`config.mk`:
```
export PLATFORM = asap7
export DESIGN_NAME = ym_timer_ctrl
export DESIGN_NICKNAME = d
export VERILOG_FILES = /design/src/rtl/ym_timer_ctrl.sv
export SDC_FILE = /design/constraint.sdc
export NUM_CORES = 1
export LEC_CHECK = 0
export BUFFER_PORTS_ARGS = -buffer_cell BUFx4_ASAP7_75t_R
export CAP_MARGIN = 20
export CORE_ASPECT_RATIO = 2
export CORE_MARGIN = 1
export CORE_UTILIZATION = 45
export CORNER = BC
export DETAILED_ROUTE_END_ITERATION = 8
export PLACE_DENSITY = 0.69
export SYNTH_ARGS = -nofsm -noshare
export SYNTH_HDL_FRONTEND = slang
export SYNTH_SLANG_ARGS = --single-unit
```
`constraint.sdc`:
```
# times in ps, capacitances in fF
create_clock -name CLK -period 320 [get_ports CLK]
set_input_delay 64 -clock CLK [delete_from_list [all_inputs] [get_ports CLK]]
set_output_delay 64 -clock CLK [all_outputs]
set_load 2 [all_outputs]
```
`src/rtl/ym_timer_ctrl.sv`:
```
// rtl/ym_timer_ctrl.sv - YM2610 timer register front-end: port decode, busy window, status read (optional YMCTRL_WRBUF_EN write buffer)
module ym_timer_ctrl #(
  parameter int BUSY_CYCLES = 32
) (
  input  logic       CLK,
  input  logic       RESET,
  input  logic       SEL,
  input  logic       WR,
  input  logic [1:0] A,
  input  logic [7:0] DIN,
  input  logic       FLAG_A,
  input  logic       FLAG_B,
  output logic [7:0] DOUT,
  output logic [9:0] YMTIMER_TA_LOAD,
  output logic [7:0] YMTIMER_TB_LOAD,
  output logic [5:0] YMTIMER_CONFIG,
  output logic       set_run_A,
  output logic       clr_run_A,
  output logic       set_run_B,
  output logic       clr_run_B,
  output logic       BUSY,
  output logic       WR_DROP
);

  typedef enum logic {S_IDLE, S_BUSY} state_t;

  state_t      state_q, state_d;
  logic [7:0]  cnt_q, cnt_d;
  logic [7:0]  addr_q, addr_d;
  logic        bank_q, bank_d;
  logic [7:0]  dout_q, dout_d;
  logic [9:0]  ta_q, ta_d;
  logic [7:0]  tb_q, tb_d;
  logic [3:0]  cfg_q, cfg_d;
  logic [1:0]  cfg_clr_q, cfg_clr_d;
  logic [3:0]  run_q, run_d;      // {clr_run_B, set_run_B, clr_run_A, set_run_A}
  logic        drop_q, drop_d;

  // Selected register write for this cycle (from the bus or from the buffer)
  logic        apply_en;
  logic [7:0]  apply_addr;
  logic        apply_bankb;
  logic [7:0]  apply_data;

  logic        wr_data;
  logic        wr_addr;
  logic        rd;
  logic        in_bankb;

`ifdef YMCTRL_WRBUF_EN
  logic        buf_full_q, buf_full_d;
  logic [7:0]  buf_addr_q, buf_addr_d;
  logic        buf_bankb_q, buf_bankb_d;
  logic [7:0]  buf_data_q, buf_data_d;
`endif

  assign wr_data  = SEL & WR & A[0];
  assign wr_addr  = SEL & WR & ~A[0];
  assign rd       = SEL & ~WR;
  // Effects land only on bank A through the bank-A data port
  assign in_bankb = bank_q | A[1];

  // Next-state: bus decode, busy window sequencing and register updates
  always_comb begin
    state_d     = state_q;
    cnt_d       = cnt_q;
    addr_d      = addr_q;
    bank_d      = bank_q;
    dout_d      = dout_q;
    ta_d        = ta_q;
    tb_d        = tb_q;
    cfg_d       = cfg_q;
    cfg_clr_d   = 2'b00;
    run_d       = 4'b0000;
    drop_d      = 1'b0;
    apply_en    = 1'b0;
    apply_addr  = addr_q;
    apply_bankb = in_bankb;
    apply_data  = DIN;
`ifdef YMCTRL_WRBUF_EN
    buf_full_d  = buf_full_q;
    buf_addr_d  = buf_addr_q;
    buf_bankb_d = buf_bankb_q;
    buf_data_d  = buf_data_q;
`endif

    if (wr_addr) begin
      addr_d = DIN;
      bank_d = A[1];
    end

    if (rd) begin
      dout_d = A[0] ? 8'h00 : {(state_q == S_BUSY), 5'b00000, FLAG_B, FLAG_A};
    end

    case (state_q)
      S_IDLE: begin
        if (wr_data) begin
          apply_en = 1'b1;
          state_d  = S_BUSY;
          cnt_d    = 8'(BUSY_CYCLES);
        end
      end
      S_BUSY: begin
`ifdef YMCTRL_WRBUF_EN
        drop_d = wr_data & buf_full_q;
        if (cnt_q == 8'd1) begin
          // Last busy cycle: a pending write chains straight into a new window
          if (buf_full_q) begin
            apply_en    = 1'b1;
            apply_addr  = buf_addr_q;
            apply_bankb = buf_bankb_q;
            apply_data  = buf_data_q;
            buf_full_d  = 1'b0;
            cnt_d       = 8'(BUSY_CYCLES);
          end else if (wr_data) begin
            apply_en = 1'b1;
            cnt_d    = 8'(BUSY_CYCLES);
          end else begin
            state_d = S_IDLE;
            cnt_d   = 8'd0;
          end
        end else begin
          cnt_d = cnt_q - 8'd1;
          if (wr_data && !buf_full_q) begin
            buf_full_d  = 1'b1;
            buf_addr_d  = addr_q;
            buf_bankb_d = in_bankb;
            buf_data_d  = DIN;
          end
        end
`else
        drop_d = wr_data;
        if (cnt_q == 8'd1) begin
          state_d = S_IDLE;
          cnt_d   = 8'd0;
        end else begin
          cnt_d = cnt_q - 8'd1;
        end
`endif
      end
      default: begin
        state_d = S_IDLE;
        cnt_d   = 8'd0;
      end
    endcase

    if (apply_en && !apply_bankb) begin
      case (apply_addr)
        8'h24: ta_d[9:2] = apply_data;
        8'h25: ta_d[1:0] = apply_data[1:0];
        8'h26: tb_d      = apply_data;
        8'h27: begin
          run_d[0]  = apply_data[0] & ~cfg_q[0];
          run_d[1]  = ~apply_data[0] & cfg_q[0];
          run_d[2]  = apply_data[1] & ~cfg_q[1];
          run_d[3]  = ~apply_data[1] & cfg_q[1];
          cfg_d     = apply_data[3:0];
          cfg_clr_d = apply_data[5:4];
        end
        default: ;
      endcase
    end
  end

  // State and output registers with synchronous reset
  always_ff @(posedge CLK) begin
    if (RESET) begin
      state_q   <= S_IDLE;
      cnt_q     <= 8'd0;
      addr_q    <= 8'h00;
      bank_q    <= 1'b0;
      dout_q    <= 8'h00;
      ta_q      <= 10'd0;
      tb_q      <= 8'd0;
      cfg_q     <= 4'd0;
      cfg_clr_q <= 2'd0;
      run_q     <= 4'd0;
      drop_q    <= 1'b0;
    end else begin
      state_q   <= state_d;
      cnt_q     <= cnt_d;
      addr_q    <= addr_d;
      bank_q    <= bank_d;
      dout_q    <= dout_d;
      ta_q      <= ta_d;
      tb_q      <= tb_d;
      cfg_q     <= cfg_d;
      cfg_clr_q <= cfg_clr_d;
      run_q     <= run_d;
      drop_q    <= drop_d;
    end
  end

`ifdef YMCTRL_WRBUF_EN
  // One-entry write buffer holding a data write that arrived during the window
  always_ff @(posedge CLK) begin
    if (RESET) begin
      buf_full_q  <= 1'b0;
      buf_addr_q  <= 8'h00;
      buf_bankb_q <= 1'b0;
      buf_data_q  <= 8'h00;
    end else begin
      buf_full_q  <= buf_full_d;
      buf_addr_q  <= buf_addr_d;
      buf_bankb_q <= buf_bankb_d;
      buf_data_q  <= buf_data_d;
    end
  end
`endif

  assign DOUT            = dout_q;
  assign YMTIMER_TA_LOAD = ta_q;
  assign YMTIMER_TB_LOAD = tb_q;
  assign YMTIMER_CONFIG  = {cfg_clr_q, cfg_q};
  assign set_run_A       = run_q[0];
  assign clr_run_A       = run_q[1];
  assign set_run_B       = run_q[2];
  assign clr_run_B       = run_q[3];
  assign BUSY            = (state_q == S_BUSY);
  assign WR_DROP         = drop_q;

endmodule
```
==> results.json, run 1 <==
{
  "pwr-share-clk_pct": 28.5,
  "die_height_um": 14.1,
  "dp_hpwl_um": 462,
  "fp.coreArea_um2": 71.2,
  "start_kind": "register",
  "p_leak_nw": 24.5,
  "rows": 44,
  "skew_ps": 2.65,
  "cts-htree-levels": 2,
  "syn_area_um2": 32.8,
  "cts.clk_slew.worst_paths_ps": 20,
  "drt_wl_total_um": 599,
  "worst_pin_slew_ps": 111,
  "fin_util_pct": 56.3,
  "yosys_warnings": 1,
  "die_w_um": 8.04,
  "ioPinCount": 54,
  "p_per_area_mw_per_mm2": 10300,
  "ir_drop_mv": 2.73,
  "num_antenna_cells": 0,
  "power_switching_uw": 101,
  "postCtsSetupBuffers": 0,
  "period_share_pct": 64.7,
  "yosys_register_bits": 50,
  "fillers": 387,
  "power.total_uw": 411,
  "wl_per_cell_um": 1.56,
  "synthDominantCellAreaShare_pct": 44.5,
  "rsz0062_at_grt": "false",
  "timing.hold.worst.start": "DIN[0]",
  "via_per_inst": 5.70,
  "finalNetCount": 311,
  "vias": 2184,
  "areaGrowthSynthToFinish_pct": 22.2,
  "setup-violations-final": 0,
  "slew_viol_final": 0,
  "synth-seq-area-share_pct": 44.5,
  "seqPwrFrac_pct": 60.3,
  "synth_area_leader_cell": "DFFHQNx1",
  "clockBufferDepth": 2,
  "crit_type": "register to register",
  "hold_violations": 0,
  "ant_nets": 0,
  "worstSkewPairLatency_ps": 44,
  "cts_hold_buf": 0,
  "gp_congestion": 0.515,
  "design.die.area_um2": 113,
  "drt_first_pass_iters": 4,
  "outcome": "finished, final reports clean",
  "grt_util_all_layers_pct": 6.70,
  "start_util_pct": 46.0,
  "p_int_uw": 311,
  "p_comb_share_pct": 11.1,
  "clock.fmax_mhz": 4830,
  "critPathLaunch": "BUSY",
  "min_period_ps": 207,
  "swShare_pct": 24.5,
  "clock_sinks": 50,
  "dpl.cell_count": 376,
  "cts_tree": "built",
  "r2r_start": "BUSY",
  "setup_tns_ps": 0,
  "cts_root_buffer": "BUFx4",
  "synthCells": 249,
  "grt_max_degree": 33,
  "cp_max_fo": 10,
  "netlist-cell-type-count": 28,
  "drc": 0,
  "finalNonFillerCells": 383,
  "synthTopCellsByArea": "DFFHQNx1 44%, AOI211x1 6.9%, INVx1 6.5%, AND2x2 4.0%, AND3x1 4.0%",
  "seq_area_um2": 14.6,
  "min_path_type": "input pin to register",
  "cp-end-kind": "register",
  "cp.required_ps": 356,
  "post_cts_resized": 0,
  "slew_headroom_pct": 65.3,
  "grt_pass1_wl_um": 961,
  "multi_input_area_um2": 14.8,
  "synth_area_per_cell_um2": 0.132,
  "grt_pass1_vias": 2152,
  "overflow": 0,
  "drive_gt1_share_pct": 38.0,
  "numCtsBuffers": 5,
  "cap_violations": 0,
  "cp.arrival_ps": 243,
  "port_buffers": 48,
  "drt_iter0_drc": 15
}
-- sequential cells by signal (all words and copies together) (netlist names) --
signal,flops
YMTIMER_TA_LOAD,10
YMTIMER_TB_LOAD,8
addr_q,8
cnt_q,8
cfg_q,4
run_q,4
DOUT,3
cfg_clr_q,2
BUSY,1
WR_DROP,1
bank_q,1
-- through the flow --
| stage | hold slack [ps] | cell area [µm²] | setup slack [ps] |
|---|---|---|---|
| after floorplan | 41.3 | 33.0 | 120 |
| final | 35.3 | 40.1 | 113 |
| after global routing | 32.9 | 40.1 | 107 |
| after global placement | 43.2 | 39.4 | 84.5 |
| after CTS | 35.4 | 40.1 | 114 |
| after detailed placement | 43.2 | 39.4 | 82.8 |
-- cell families after synthesis --
kind of cell	count (synthesis)	synth area share, %
AND/OR/NAND/NOR	66	19.8
AO/OA/AOI/OAI	65	24.3
buffers and inverters	65	10.3
flip-flops	50	44.5
XOR/XNOR	2	0.978
other	1	0.133
-- path summary, 6_finish.rpt --
kind,to,slack (ps),depth (start not counted)
hold / removal,run_q[0],35,2
setup / recovery,YMTIMER_TB_LOAD[4],113,4
hold reg to reg,run_q[0],42,1
setup reg to reg,YMTIMER_TB_LOAD[4],113,4
-- power groups by stage --
stage / registers [mW] / logic (mW) / clock network (mW)
floorplan: 0.257 / 0.0358 / 0
global placement: 0.258 / 0.0455 / 0
detailed placement: 0.258 / 0.0459 / 0
CTS: 0.248 / 0.0460 / 0.119
global route: 0.248 / 0.0479 / 0.125
finish: 0.248 / 0.0458 / 0.117
-- final cells by class --
type / instances / area share [%]
Timing Repair Buffer: 50 / 12.7
Tie cell: 5 / 0.546
Multi-Input combinational cell: 133 / 36.9
Clock buffer: 7 / 1.64
Inverter: 50 / 5.49
Sequential cell: 50 / 36.4
Tap cell: 88 / 6.40
-- synth_stat cells --
library cell,number
AOI21x1,3
BUFx3,1
INVx2,1
TIELOx1,1
AND4x2,3
AND2x2,15
AND5x1,4
OA211x2,10
AND4x1,3
DFFHQNx1,50
BUFx2,13
OR3x1,2
INVx1,49
AND2x4,1
AO21x2,8
OA21x2,12
AOI211x1,13
BUFx6f,1
XOR2x2,1
NOR2x1,5
AND3x1,15
AO21x1,9
AO22x1,8
NAND2x1,15
OR3x2,1
AO221x1,2
AND5x2,2
XNOR2x2,1
-- per-layer routing --
layer / GRT usage [%] / vias to the layer above / part of all wire, % / wire [µm]
M6: 0 / 0 / 0 / 0
M1: - / 914 / - / -
M2: 11.2 / 1150 / 34 / 204
M7: 0 / - / 0 / 0
M5: 3.20 / 0 / 4.7 / 28
M4: 2.92 / 32 / 7.0 / 42
M3: 15.3 / 88 / 54 / 324
-- cell usage in the layout (no fill, tap or decap), types with 3 or more instances in the layout --
master / count
BUFx4: 53
DFFHQNx1: 50
INVx1: 49
NAND2x1: 15
AND2x2: 15
AND3x1: 15
AOI211x1: 13
OA21x2: 12
OA211x2: 10
AO21x1: 9
AO22x1: 8
AO21x2: 8
NOR2x1: 5
TIELOx1: 5
AND5x1: 4
AND4x1: 3
AND4x2: 3
AOI21x1: 3
-- critical path: stages (launching register included) --
cell and delay (ps):
DFFHQNx1 56, AND4x1 54, AND5x2 47, AND2x4 24
AO21x2 16
Power figures use the tool's default switching activity.
==> run 2: changes to the inputs <==
- PLACE_DENSITY: 0.69 -> 0.71
- clock period: 320 -> 170 ps (I/O delays scaled with it)
==> run 2 against run 1 <==
  * First-iteration DRC count grew to 2.8 times the previous value
  * Global-route usage up 0.065 points
  * Routed wire length fell by 0.17%
  * Cell area grew 5.3%
  * Sequential share of layout area shrank 1.8 points
  * Die area unchanged
  * Worst hold slack got worse by 29 ps
  * Power rose by 100%
  * Critical path type unchanged
==> results.json, run 2 (synthesized netlist as in run 1, its figures left out) <==
{
  "numCtsBuffers": 5,
  "timing.hold.worst.start": "DIN[1]",
  "cts_hold_buf": 0,
  "min_path_type": "input pin to register",
  "cp_slowest_cell": "DFFHQNx2",
  "worst_pin_slew_ps": 55.0,
  "finalNetCount": 326,
  "outcome": "finished, final reports clean",
  "die_height_um": 14.1,
  "grt_util_all_layers_pct": 6.77,
  "r2r_slack_ps": 3,
  "slowest_delay_ps": 46,
  "crit_type": "register to register",
  "final_cell_mix": "52 x BUFx4, 49 x DFFHQNx1, 49 x INVx1, 15 x AND2x2, 15 x AND3x1",
  "power.total_uw": 837,
  "cts_tree": "built",
  "p_int_uw": 639,
  "pwr-share-clk_pct": 32.4,
  "rows": 44,
  "overflow": 0,
  "cp.required_ps": 213,
  "drive_gt1_share_pct": 42.1,
  "rr_worst_depth": 4,
  "dp_hpwl_um": 472,
  "grt_pass1_wl_um": 987,
  "clockBufferDepth": 2,
  "wl_per_cell_um": 1.50,
  "clock.fmax_mhz": 5990,
  "drt_wl_total_um": 598,
  "worstSkewPairLatency_ps": 43,
  "ant_nets": 0,
  "hold_path_depth": 2,
  "period_share_pct": 98.2,
  "grt_max_degree": 33,
  "fin_util_pct": 59.3,
  "num_antenna_cells": 0,
  "setup_tns_ps": 0,
  "min_to": "run_q[2]",
  "ir_drop_mv": 6.49,
  "via_per_inst": 5.69,
  "cp-end-kind": "register",
  "setup-violations-final": 0,
  "cp_max_fo": 7,
  "cap_violations": 0,
  "areaGrowthSynthToFinish_pct": 28.8,
  "cts-htree-levels": 2,
  "port_buffers": 48,
  "finalNonFillerCells": 399,
  "cp_top_family": "simple AND/OR/NAND/NOR gates",
  "slew_viol_final": 0,
  "min_period_ps": 167,
  "path_buf_inv": 0,
  "rsz0062_at_grt": "true",
  "power_switching_uw": 197,
  "skew_ps": 2.27,
  "crit_chain": "AND4x2, AND5x1, AOI211x1, AO21x2",
  "dpl.cell_count": 391,
  "start_util_pct": 46.0,
  "largest_register_ffs": 10,
  "final_common_cell": "BUFx4",
  "seqPwrFrac_pct": 55.7,
  "start_kind": "register",
  "drc": 0,
  "p_leak_nw": 26.8,
  "die_w_um": 8.04,
  "gp_congestion": 0.512,
  "design.die.area_um2": 113,
  "p_comb_share_pct": 11.9,
  "dpl_cell_area_um2": 41.1,
  "vias": 2270,
  "hold_violations": 0,
  "final_area_um2": 42.2,
  "swShare_pct": 23.6,
  "r2r-end": "YMTIMER_TB_LOAD[7]",
  "cp.arrival_ps": 210,
  "fp.coreArea_um2": 71.2,
  "clock_sinks": 50,
  "drt_first_pass_iters": 3,
  "grt_pass1_vias": 2216,
  "cts.clk_slew.worst_paths_ps": 20,
  "drt_iter0_drc": 42,
  "r2r_start": "BUSY",
  "slew_headroom_pct": 82.8,
  "cts_root_buffer": "BUFx4",
  "p_per_area_mw_per_mm2": 19800,
  "ioPinCount": 54
}
## run 2: what timing repair did
action	4_1_cts	5_1_grt
setup endpoints to repair	3	17
pin swaps	1	4
cloned	0	1
resized for setup	4	2
setup buffers	1	0
## run 2: worst register-to-register path: stages (launching register included)
cell,delay (ps)
DFFHQNx2,46
AND4x2,37
AND5x1,43
AOI211x1,20
AO21x2,21
## run 2: how the worst max path moves through the flow
stage | startpoint | end | slack (ps) | cells past startpoint
3_5_place_dp | WR | cfg_q[2] | -14 | 6
3_3_place_gp | WR | cfg_q[2] | -13 | 6
2_1_floorplan | BUSY | YMTIMER_TB_LOAD[2] | -6 | 5
6_report | BUSY | YMTIMER_TB_LOAD[7] | 3 | 4
4_1_cts | BUSY | YMTIMER_TB_LOAD[4] | 0.7 | 4
5_1_grt | BUSY | YMTIMER_TB_LOAD[7] | -0.01 | 4
## run 2: area by class of cell
| cell class | count | area (µm²) |
|---|---|---|
| Sequential cell | 50 | 14.6 |
| Fill cell | 407 | 29.0 |
| Timing Repair Buffer | 64 | 6.55 |
| Inverter | 50 | 2.22 |
| Tap cell | 88 | 2.57 |
| Tie cell | 5 | 0.219 |
| Multi-Input combinational cell | 134 | 15.1 |
| Clock buffer | 8 | 0.933 |
## run 2: power groups by stage
stage	Clock [mW]	Sequential, mW	Combinational, mW
final	0.271	0.466	0.0996
after global routing	0.286	0.467	0.105
after floorplan	0	0.484	0.0678
after detailed placement	0	0.483	0.0991
after global placement	0	0.483	0.0983
after CTS	0.274	0.466	0.0997
## run 2: metrics by stage
| stage | hold WS [ps] | worst slack (ps) |
|---|---|---|
| 2_1_floorplan | 33.5 | -5.63 |
| 3_3_place_gp | 45.1 | -13.1 |
| 3_5_place_dp | 44.6 | -14.3 |
| 4_1_cts | 5.72 | 0.716 |
| 5_1_grt | 4.44 | -0.0117 |
| 6_report | 6.04 | 3.02 |
## run 2: metal layers
layer	routed length (µm)	track usage (%)	vias to the layer above
M4	41	2.34	32
M6	0	0	0
M7	0	0	-
M5	28	2.78	0
M2	196	11.8	1190
M3	332	15.8	99
M1	-	-	949
